File: src/rtl/cond_pkg.sv
// Shared definitions for the conditional-execution stage: condition
// encodings, NZCV bit positions and FlagW enable bit positions.
package cond_pkg;

  localparam logic [3:0] COND_EQ = 4'b0000;
  localparam logic [3:0] COND_NE = 4'b0001;
  localparam logic [3:0] COND_CS = 4'b0010;
  localparam logic [3:0] COND_CC = 4'b0011;
  localparam logic [3:0] COND_MI = 4'b0100;
  localparam logic [3:0] COND_PL = 4'b0101;
  localparam logic [3:0] COND_VS = 4'b0110;
  localparam logic [3:0] COND_VC = 4'b0111;
  localparam logic [3:0] COND_HI = 4'b1000;
  localparam logic [3:0] COND_LS = 4'b1001;
  localparam logic [3:0] COND_GE = 4'b1010;
  localparam logic [3:0] COND_LT = 4'b1011;
  localparam logic [3:0] COND_GT = 4'b1100;
  localparam logic [3:0] COND_LE = 4'b1101;
  localparam logic [3:0] COND_AL = 4'b1110;

  localparam int FLAG_N = 3;
  localparam int FLAG_Z = 2;
  localparam int FLAG_C = 1;
  localparam int FLAG_V = 0;

  localparam int FW_NZ = 1;
  localparam int FW_CV = 0;

endpackage

File: src/rtl/cond_check.sv
// Combinational condition evaluator: compares a 4-bit condition field
// against a registered NZCV value. Encoding 1111 behaves as AL.
module cond_check
  import cond_pkg::*;
(
  input  logic [3:0] Cond,
  input  logic [3:0] Flags,
  output logic       CondEx
);

  logic n;
  logic z;
  logic c;
  logic v;

  assign n = Flags[FLAG_N];
  assign z = Flags[FLAG_Z];
  assign c = Flags[FLAG_C];
  assign v = Flags[FLAG_V];

  // Decode the condition field into a single pass/fail bit
  always_comb begin
    CondEx = 1'b1;
    case (Cond)
      COND_EQ: CondEx = z;
      COND_NE: CondEx = ~z;
      COND_CS: CondEx = c;
      COND_CC: CondEx = ~c;
      COND_MI: CondEx = n;
      COND_PL: CondEx = ~n;
      COND_VS: CondEx = v;
      COND_VC: CondEx = ~v;
      COND_HI: CondEx = c & ~z;
      COND_LS: CondEx = ~c | z;
      COND_GE: CondEx = (n == v);
      COND_LT: CondEx = (n != v);
      COND_GT: CondEx = ~z & (n == v);
      COND_LE: CondEx = z | (n != v);
      default: CondEx = 1'b1;
    endcase
  end

endmodule

File: src/rtl/cond_logic.sv
// Conditional-execution stage: owns the NZCV flag register, evaluates the
// instruction condition against it and gates the PC/register/memory writes.
// Optional statistics counters are compiled in with `define COND_STATS_EN.
module cond_logic
  import cond_pkg::*;
#(
  parameter logic [3:0] FLAG_RST = 4'b0000
`ifdef COND_STATS_EN
  ,
  parameter int CNT_W = 32
`endif
)
(
  input  logic             clk,
  input  logic             reset,
  input  logic [3:0]       Cond,
  input  logic [3:0]       ALUFlags,
  input  logic [1:0]       FlagW,
  input  logic             PCS,
  input  logic             RegW,
  input  logic             MemW,
  input  logic             NoWrite,
  input  logic             Stall,
  output logic             PCSrc,
  output logic             RegWrite,
  output logic             MemWrite,
  output logic             CondEx,
  output logic [3:0]       Flags
`ifdef COND_STATS_EN
  ,
  output logic [CNT_W-1:0] ExecCount,
  output logic [CNT_W-1:0] SquashCount
`endif
);

  logic [3:0] flags_q;
  logic       cond_ex;
  logic       active;

  // The condition always sees last cycle's flags; no same-cycle bypass.
  cond_check u_cond_check (
    .Cond   (Cond),
    .Flags  (flags_q),
    .CondEx (cond_ex)
  );

  assign active   = ~reset & ~Stall;
  assign CondEx   = cond_ex;
  assign Flags    = flags_q;
  assign PCSrc    = PCS  & cond_ex & active;
  assign RegWrite = RegW & cond_ex & ~NoWrite & active;
  assign MemWrite = MemW & cond_ex & active;

  // Flag register: NZ and CV halves update independently, only for
  // instructions that pass their condition and are not stalled.
  always_ff @(posedge clk) begin
    if (reset) begin
      flags_q <= FLAG_RST;
    end else if (~Stall & cond_ex) begin
      if (FlagW[FW_NZ] == 1'b1) begin
        flags_q[FLAG_N] <= ALUFlags[FLAG_N];
        flags_q[FLAG_Z] <= ALUFlags[FLAG_Z];
      end
      if (FlagW[FW_CV] == 1'b1) begin
        flags_q[FLAG_C] <= ALUFlags[FLAG_C];
        flags_q[FLAG_V] <= ALUFlags[FLAG_V];
      end
    end
  end

`ifdef COND_STATS_EN
  logic [CNT_W-1:0] exec_cnt;
  logic [CNT_W-1:0] squash_cnt;

  assign ExecCount   = exec_cnt;
  assign SquashCount = squash_cnt;

  // Every issued (non-stalled) instruction lands in exactly one counter
  always_ff @(posedge clk) begin
    if (reset) begin
      exec_cnt   <= '0;
      squash_cnt <= '0;
    end else if (~Stall) begin
      if (cond_ex) begin
        exec_cnt <= exec_cnt + CNT_W'(1);
      end else begin
        squash_cnt <= squash_cnt + CNT_W'(1);
      end
    end
  end
`endif

endmodule
File: config.mk
export PLATFORM = ihp-sg13g2
export DESIGN_NAME = cond_logic
export DESIGN_NICKNAME = d
export VERILOG_FILES = /design/src/rtl/cond_pkg.sv /design/src/rtl/cond_check.sv /design/src/rtl/cond_logic.sv
export SDC_FILE = /design/constraint.sdc
export NUM_CORES = 1
export LEC_CHECK = 0
export BUFFER_PORTS_ARGS = -buffer_cell sg13g2_buf_2
export CORE_AREA = 18 18 81 84
export CTS_CLUSTER_DIAMETER = 60
export DETAILED_ROUTE_END_ITERATION = 8
export DIE_AREA = 0 0 99 102
export PLACE_DENSITY = 0.39
export SLEW_MARGIN = 20
export SYNTH_ARGS = -nofsm -noshare
export SYNTH_HDL_FRONTEND = slang
export SYNTH_SLANG_ARGS = --single-unit
File: constraint.sdc
create_clock -name clk -period 1.3 [get_ports clk]
set_input_delay 0.26 -clock clk [delete_from_list [all_inputs] [get_ports clk]]
set_output_delay 0.26 -clock clk [all_outputs]
set_load 0.05 [all_outputs]
==> flow_summary.yaml, run 1 <==
final_layout:
  post-route-util: 0.287
  drive_above_1_share: 0.359
  area_growth_pct: 69.1
  diodes: 0
  final_cells: 103
  nets: 122
  largest_reg_flops: 4
drt:
  drt_wl_total_um: 2140
  route.antenna.remaining_nets: 0
  drc: 0
  dr.pass1.iters: 4
  wire_per_inst_um: 20.8
  drt_iter0_drc: 27
  routed_via_density: 5.19
  vias: 535
synthesis:
  syn_inst: 54
  ys_ff_latch: 4
  syn-cell-area_um2: 680
  yosysSeqAreaShare: 0.288
  avgSynthCellArea_um2: 12.6
  synth.distinct_cells: 18
  yosys_warnings: 1
cts:
  holdBufCountCts: 0
  cts_root_buffer: "buf_2"
  clock_latency_ps: 130
  cts_buffer_depth: 2
  cts_tree: "built"
  cts_made_buffers: 3
  clkSlewWorstSetupHoldPaths_ps: 30
  cts_sinks: 4
  htree_levels: 1
setup_path:
  crit_top_cell: "and3_1"
  critical_path_peak_fanout: 4
  crit_buf_inv: 2
  critPathArrivalTime_ps: 1250
  crit_path_end_kind: "primary output"
  critPathRequiredTime_ps: 1040
  max_stage_delay_ps: 190
  crit_path_start_kind: "register"
  path_cells: "xor2_1 -> or4_2 -> and3_1 -> and3_1 -> o21ai_1 -> buf_2 -> nor3_2 -> buf_8"
  cp_slowest_cell: "dfrbpq_2"
  critPathKind: "register to primary output"
  cp_top_family: "simple AND/OR/NAND/NOR gates"
global_routing:
  grt_usage: 0.0306
  grt_overflow: 0
  grt_start_max_net_pins: 6
  grt_pass1_wl_um: 3210
  grt_pass1_vias: 594
  antenna_found_initial: 0
sta:
  hold_violations: 0
  finalCritPeriodShare: 1.16
  grt_setup_unrepaired: "yes"
  period_minus_slack_ps: 1510
  slew_headroom: 0.937
  drv_fanout: 0
  fin_ws_ps: -212
  setup_violations: 4
  max_freq_mhz: 661
  hold_slack_ps: 307
  worstMarginPinSlew_ps: 158
  slew_violations: 0
  fin_skew_ps: 0.976
power_and_ir_drop:
  pwr-share-clk: 0.207
  switching_share: 0.257
  ir_drop_mv: 2.10
  internal-power_mw: 0.269
  p_switching_mw: 0.0930
  seqPwrFrac: 0.487
  p_total_mw: 0.362
  cellLeakagePower_nw: 181
  p_per_area_mw_per_mm2: 315
  comb_power_share: 0.306
outcome:
  violations: "negative setup slack"
  status: "complete, but fails checks"
placement:
  port_buffers: 24
  post-place-ws_ps: -166
  dp_cells: 97
  hpwl_um: 1810
  place_congestion: 0.561
floorplan:
  nWellTaps: 0
  die_area_mm2: 0.0101
  fp-row-count: 17
  core_area_mm2: 0.00401
  io_pins: 25
  start_util: 0.170
  dieWidth_um: 99
  die_y_um: 102
job:
  drv_cap: 0
worst_hold_path:
  hold_class: "input port to register"
synthesized netlist by cell type, drive strengths merged:
master / number / area (um2)
nor3: 1 / 9.07
nand4: 6 / 65.3
xor2: 1 / 14.5
mux2: 3 / 56.2
nor2: 4 / 29.0
nand3: 4 / 36.3
or2: 1 / 10.9
or4: 4 / 59.9
nor2b: 2 / 18.1
dfrbpq: 4 / 196
o21ai: 6 / 54.4
tiehi: 1 / 7.26
nand2: 5 / 36.3
and3: 2 / 25.4
a21oi: 2 / 18.1
inv: 8 / 43.5
kinds of logic (layout without fill, tap and decap cells):
group / after synthesis / count (layout) / synth area share
AOI/OAI and AO/OA: 8 / 8 / 0.107
xor gates and xnor gates: 1 / 1 / 0.0213
buffers and inverters: 8 / 54 / 0.0640
DFF: 4 / 4 / 0.288
muxes: 3 / 3 / 0.0827
other: 1 / 4 / 0.0107
and+or+nand+nor: 29 / 29 / 0.427
worst paths after layout:
check / start / slack, ps / endpoint / depth (start not counted)
setup reg to reg: Flags[0] / 20 / Flags[2] / 9
hold / removal: ALUFlags[0] / 310 / Flags[0] / 3
setup / recovery: Flags[0] / -210 / RegWrite / 8
hold reg to reg: Flags[1] / 400 / Flags[1] / 3
tightest hold or removal path, delay by kind of cell:
kind	cells	cell delay, ps
simple gates	1	30
buf+inv	1	60
compound gates	1	60
power groups by stage:
stage | Sequential, mW | Combinational [mW] | Clock [mW]
global placement | 0.178 | 0.103 | 0
global route | 0.177 | 0.121 | 0.0845
CTS | 0.176 | 0.109 | 0.0762
floorplan | 0.186 | 0.0468 | 0
detailed placement | 0.178 | 0.103 | 0
finish | 0.176 | 0.111 | 0.0749
metal layers:
layer | wire, um | vias to the layer above | track usage
Metal5 | 0 | - | 0
Metal2 | 997 | 235 | 0.0625
Metal3 | 1120 | 8 | 0.0595
Metal4 | 25 | 0 | 0
Metal1 | - | 292 | -
layout by cell type (no fill, tap or decap), types with 3 or more instances in the layout:
master / instances
buf_1: 17
buf_2: 26
buf_8: 3
inv_1: 8
nand2_1: 5
nand3_1: 4
nand4_1: 6
o21ai_1: 6
or4_1: 3
tiehi: 4
cell type report:
cell class | count | area [um2]
Clock buffer | 3 | 27.2
Sequential cell | 4 | 200
Multi-Input combinational cell | 41 | 448
Timing Repair Buffer | 43 | 403
Inverter | 8 | 43.5
Tie cell | 4 | 29.0
Fill cell | 301 | 2860
metrics by stage:
stage          TNS, ps  cell area, um2
2_1_floorplan     -748             720
3_3_place_gp      -749            1060
3_5_place_dp      -820            1060
4_1_cts           -768            1140
5_1_grt          -1590            1150
6_report          -768            1150
what timing repair did:
item                       CTS  global route
setup endpoints to repair    4             8
pin swaps                    3             3
setup buffers                2             1
gates resized for setup      6             0
Note: power is estimated with default switching activity, not from simulation.
==> run 2, diff against run 1 <==
--- a/config.mk
+++ b/config.mk
@@ -10,7 +10,7 @@
 export CTS_CLUSTER_DIAMETER = 60
 export DETAILED_ROUTE_END_ITERATION = 8
 export DIE_AREA = 0 0 99 102
-export PLACE_DENSITY = 0.39
+export PLACE_DENSITY = 0.38
 export SLEW_MARGIN = 20
 export SYNTH_ARGS = -nofsm -noshare
 export SYNTH_HDL_FRONTEND = slang
==> constraint.sdc (replaced) <==
create_clock -name clk -period 1.5 [get_ports clk]
set_input_delay 0.3 -clock clk [delete_from_list [all_inputs] [get_ports clk]]
set_output_delay 0.3 -clock clk [all_outputs]
set_load 0.05 [all_outputs]
==> run 2 against run 1 <==
Against the previous run: the flow still finishes with violations (negative setup slack); clock skew about the same; cell area increased by 0.63%; global-route usage increased by 0.19 points; critical path type unchanged; sequential power decreased by 13%; final cell count decreased by 1.9%.
==> flow_summary.yaml, run 2 (synthesis results as in run 1) <==
outcome:
  status: "complete, but fails checks"
  violations: "negative setup slack"
floorplan:
  dieWidth_um: 99
  io_pins: 25
  die_area_mm2: 0.0101
  core_area_mm2: 0.00401
  fp-row-count: 17
  nWellTaps: 0
  die_y_um: 102
  start_util: 0.170
setup_path:
  critical_path_peak_fanout: 4
  critPathArrivalTime_ps: 1250
  critPathRequiredTime_ps: 1200
  crit_path_start_kind: "register"
  r2r_start: "Flags[0]"
  critPathKind: "register to primary output"
  startpoint: "Flags[0]"
  crit_path_end_kind: "primary output"
  r2r_setup_slack_ps: 210
final_layout:
  most-common-layout-cells: "buf_2 (28), buf_1 (12), inv_1 (7)"
  post-route-util: 0.289
  seq_area_um2: 200
  nets: 120
  largest_reg_flops: 4
  fill_cells: 300
  multi_input_area_um2: 448
  final_cells: 101
  diodes: 0
  final_common_cell: "buf_2"
  drive_above_1_share: 0.406
  final_area_mm2: 0.00116
  area_growth_pct: 70.1
worst_hold_path:
  hold_class: "input port to register"
  min_from: "ALUFlags[0]"
drt:
  metal3WireLength_um: 1090
  vias: 523
  drt-metal2-wl_um: 960
  drc: 0
  wire_per_inst_um: 20.5
  dr.pass1.iters: 4
  metal4_wirelength_um: 19
  drt_wl_total_um: 2070
  routed_via_density: 5.18
  drt_iter0_drc: 10
  route.antenna.remaining_nets: 0
global_routing:
  grt_usage: 0.0324
  grt_start_max_net_pins: 6
  grt_pass1_wl_um: 3430
  grt_overflow: 0
  grt_pass1_vias: 579
  antenna_found_initial: 0
sta:
  worstMarginPinSlew_ps: 169
  period_minus_slack_ps: 1550
  fin_skew_ps: 1.16
  fin_ws_ps: -50.6
  slew_headroom: 0.933
  drv_fanout: 0
  slew_violations: 0
  finalCritPeriodShare: 1.03
  max_freq_mhz: 645
  grt_setup_unrepaired: "yes"
  setup_violations: 3
  hold_violations: 0
  fin_tns_setup_ps: -105
cts:
  htree_levels: 1
  cts_buffer_depth: 2
  holdBufCountCts: 0
  clock_latency_ps: 140
  clkSlewWorstSetupHoldPaths_ps: 30
  cts_made_buffers: 3
  cts_sinks: 4
  cts_root_buffer: "buf_2"
  cts_tree: "built"
placement:
  post-place-ws_ps: -47.1
  placed_area_mm2: 0.00102
  place_congestion: 0.537
  dp_cells: 92
  hpwl_um: 1710
  port_buffers: 24
power_and_ir_drop:
  cellLeakagePower_nw: 180
  p_per_area_mw_per_mm2: 277
  ir_drop_mv: 2.01
job:
  drv_cap: 0
-- run 2: changes by cell type in the layout (fill, tap and decap cells not counted) --
cell and delta:
inv_1 -1, buf_8 +1, buf_2 +2, buf_1 -5, inv_2 +1
-- run 2: layer usage --
layer | track usage | vias to the layer above | part of all wire
Metal5 | 0 | - | 0
Metal4 | 0 | 0 | 0.0092
Metal3 | 0.0602 | 6 | 0.53
Metal2 | 0.0701 | 231 | 0.46
Metal1 | - | 286 | -
-- run 2: worst paths after layout --
check,to,depth (start not counted)
setup / recovery,RegWrite,8
hold / removal,Flags[0],3
setup reg to reg,Flags[2],8
hold reg to reg,Flags[1],2
-- run 2: what timing repair did --
action / CTS / global route
endpoints found under the hold margin: 0 / 0
pin swaps: 3 / 5
resized for setup: 6 / 5
endpoints found under the setup margin: 4 / 4
setup buffers: 3 / 3
-- run 2: per-stage QoR --
| step | hold slack [ps] | total power [mW] |
|---|---|---|
| after floorplan | 370 | 0.202 |
| after global placement | 316 | 0.241 |
| after detailed placement | 307 | 0.241 |
| after CTS | 332 | 0.313 |
| after global routing | 324 | 0.341 |
| final | 331 | 0.320 |
-- run 2: critical path: stages (launching register included) --
cell,delay [ps]
dfrbpq_2,180
xor2_1,120
mux2_1,150
o21ai_1,120
and3_1,160
o21ai_1,70
buf_2,100
nor3_2,100
buf_8,120
-- run 2: power breakdown --
group / internal [mW] / switching (mW)
Sequential: 0.151 / 0.00246
Clock: 0.0390 / 0.0273
Combinational: 0.0485 / 0.0519
Total: 0.238 / 0.0817
-- run 2: cell type report --
| class | instances | area share |
|---|---|---|
| clock buffer | 3 | 0.0235 |
| inverter | 8 | 0.0392 |
| multi-input combinational | 41 | 0.387 |
| sequential | 4 | 0.172 |
| tie | 4 | 0.0251 |
| timing repair buffer | 41 | 0.353 |
==> run 3, diff against run 2 <==
--- a/config.mk
+++ b/config.mk
@@ -5,12 +5,13 @@
 export SDC_FILE = /design/constraint.sdc
 export NUM_CORES = 1
 export LEC_CHECK = 0
+export ABC_AREA = 1
 export BUFFER_PORTS_ARGS = -buffer_cell sg13g2_buf_2
 export CORE_AREA = 18 18 81 84
 export CTS_CLUSTER_DIAMETER = 60
 export DETAILED_ROUTE_END_ITERATION = 8
 export DIE_AREA = 0 0 99 102
-export PLACE_DENSITY = 0.38
+export PLACE_DENSITY = 0.4
 export SLEW_MARGIN = 20
 export SYNTH_ARGS = -nofsm -noshare
 export SYNTH_HDL_FRONTEND = slang
==> run 3 against run 2 <==
Against the previous run: the run now ends clean; non-clock buffer count shrank 16; area after synthesis rose by 13%; fmax rose by 12%; via count decreased by 7.1%; synthesized cell count grew 33%; cell area shrank 9.4%; critical path depth up 3; core utilization down 2.7 points; count of clock-buffer cells in the layout unchanged; clock skew increased by 3.3 ps; register-to-register slack improved by 80 ps; largest cell class unchanged.
==> flow_summary.yaml, run 3 <==
placement:
  post-place-ws_ps: 103
  hpwl_um: 1670
  port_buffers: 24
  dp_cells: 100
  place_congestion: 0.542
sta:
  setup_violations: 0
  period_minus_slack_ps: 1380
  fin_ws_ps: 119
  drv_fanout: 0
  finalCritPeriodShare: 0.921
  max_freq_mhz: 724
  fin_skew_ps: 4.42
  slew_violations: 0
  slew_headroom: 0.953
  worstMarginPinSlew_ps: 119
  hold_slack_ps: 394
  hold_violations: 0
  grt_setup_unrepaired: "no"
  fin_tns_setup_ps: 0
final_layout:
  final_cells: 103
  nets: 122
  post-route-util: 0.262
  diodes: 0
  most-common-layout-cells: "buf_2 (27), nand2_1 (20), inv_1 (11)"
  largest_reg_flops: 4
  drive_above_1_share: 0.379
  final_common_cell: "buf_2"
  area_growth_pct: 36.0
synthesis:
  syn_inst: 72
  yosysMostFrequentCell: "nand2_1"
  avgSynthCellArea_um2: 10.7
  ys_ff_latch: 4
  synthTopCellsByCount: "nand2_1 (20), inv_1 (11), nand3_1 (9)"
  synth_compound_area_frac: 0.0235
  yosys.area_share.xor_xnor: 0.0188
  yosys.area_share.simple: 0.584
  synth_top_area_frac: 0.254
  synth_comb_area_leader: "simple AND/OR/NAND/NOR gates"
  yosys_warnings: 1
  synth.area.mux_share: 0
  synth-main-ff-cell: "dfrbpq_1"
  synth_area_leaders: "dfrbpq_1 (25%), nand2_1 (19%), nand3_1 (11%)"
  syn-cell-area_um2: 771
  synth.distinct_cells: 17
  yosysSeqAreaShare: 0.254
  yosysTopAreaCell: "dfrbpq_1"
global_routing:
  grt_pass1_wl_um: 3120
  grt_overflow: 0
  grt_pass1_vias: 552
  grt_usage: 0.0294
  antenna_found_initial: 0
  grt_start_max_net_pins: 7
power_and_ir_drop:
  internal-power_mw: 0.236
  switching_share: 0.290
  comb_power_share: 0.314
  p_switching_mw: 0.0964
  p_per_area_mw_per_mm2: 317
  seqPwrFrac: 0.482
  pwr-share-clk: 0.204
  cellLeakagePower_nw: 184
  ir_drop_mv: 1.90
cts:
  htree_levels: 1
  cts_root_buffer: "buf_2"
  cts_sinks: 4
  cts_made_buffers: 3
  clkSlewWorstSetupHoldPaths_ps: 30
  clock_latency_ps: 140
  cts_buffer_depth: 2
  post_cts.repair.setup_buffers: 0
  cts_resized: 0
  holdBufCountCts: 0
  cts_tree: "built"
worst_hold_path:
  min_to: "Flags[3]"
  hold_class: "register to register"
  min_path_cells: 3
  min_from: "Flags[3]"
setup_path:
  critical_path_peak_fanout: 5
  r2r_setup_slack_ps: 290
  startpoint: "Cond[1]"
  critPathArrivalTime_ps: 1080
  crit_path_end_kind: "primary output"
  critPathRequiredTime_ps: 1200
  r2r_cells: 12
  critPathKind: "input port to primary output"
  r2r_start: "Flags[3]"
  max_stage_delay_ps: 130
  cp_slowest_cell: "buf_2"
  crit_path_start_kind: "input port"
  path_cells: "buf_2 -> inv_4 -> nand2_2 -> nand3_1 -> nand2_1 -> nand2_1 -> nor2b_2 -> nor2b_2 -> nand2_2 -> and3_1 -> buf_2"
  rr_endpoint: "Flags[0]"
drt:
  metal4_wirelength_um: 0
  vias: 486
  route.antenna.remaining_nets: 0
  routed_via_density: 4.72
  wire_per_inst_um: 18.8
  drc: 0
  dr.pass1.iters: 2
  drt_wl_total_um: 1940
  drt-metal2-wl_um: 917
  drt_iter0_drc: 31
  metal3WireLength_um: 1020
outcome:
  status: "complete, no violations"
floorplan:
  die_y_um: 102
  fp-row-count: 17
  io_pins: 25
  core_area_mm2: 0.00401
  dieWidth_um: 99
  die_area_mm2: 0.0101
  start_util: 0.192
  nWellTaps: 0
job:
  drv_cap: 0
[run 3: changes by cell type after synthesis, sizes merged, moves of 4 or more]
cell	before	now
nand2	5	25
inv	8	14
o21ai	6	0
nand3	4	9
nor2b	2	6
or4	4	0
[run 3: power by group through the flow]
stage | Sequential, mW | Combinational (mW) | Clock (mW)
after floorplan | 0.170 | 0.0572 | 0
after global placement | 0.161 | 0.106 | 0
after detailed placement | 0.161 | 0.105 | 0
after CTS | 0.160 | 0.106 | 0.0693
after global routing | 0.162 | 0.116 | 0.0773
final | 0.160 | 0.105 | 0.0678
[run 3: layout make-up]
cell class                      instances  area [um2]
Fill cell                             312        2960
Multi-Input combinational cell         53         483
Timing Repair Buffer                   25         225
Sequential cell                         4         200
Inverter                               14        85.3
Tie cell                                4        29.0
Clock buffer                            3        27.2
[run 3: kinds of logic after synthesis]
| group | after synthesis |
|---|---|
| AND/OR/NAND/NOR | 50 |
| buffers and inverters | 14 |
| flip-flops | 4 |
| AO/OA/AOI/OAI | 2 |
| XOR/XNOR | 1 |
| other | 1 |
[run 3: worst max-delay path by stage]
| stage | end | slack (ps) | cells after the start |
|---|---|---|---|
| after global placement | MemWrite | 100 | 11 |
| final | RegWrite | 120 | 11 |
| after CTS | MemWrite | 70 | 10 |
| after detailed placement | MemWrite | 100 | 11 |
| after floorplan | MemWrite | -2 | 7 |
| after global routing | MemWrite | 7 | 9 |
[run 3: through the flow]
stage                     total power [mW]  area [um2]
after CTS                            0.334        1050
after floorplan                      0.228         793
after global routing                 0.355        1050
after global placement               0.267        1020
final                                0.333        1050
after detailed placement             0.266        1020
[run 3: critical path, delay by kind of cell]
kind,cells,cell delay (ps)
buf+inv,3,260
simple gates,8,530
[run 3: per-layer routing]
layer | share of wire | track usage | up-vias
Metal1 | - | - | 287
Metal2 | 0.47 | 0.0691 | 199
Metal3 | 0.53 | 0.0502 | 0
Metal4 | 0 | 0 | 0
Metal5 | 0 | 0 | -
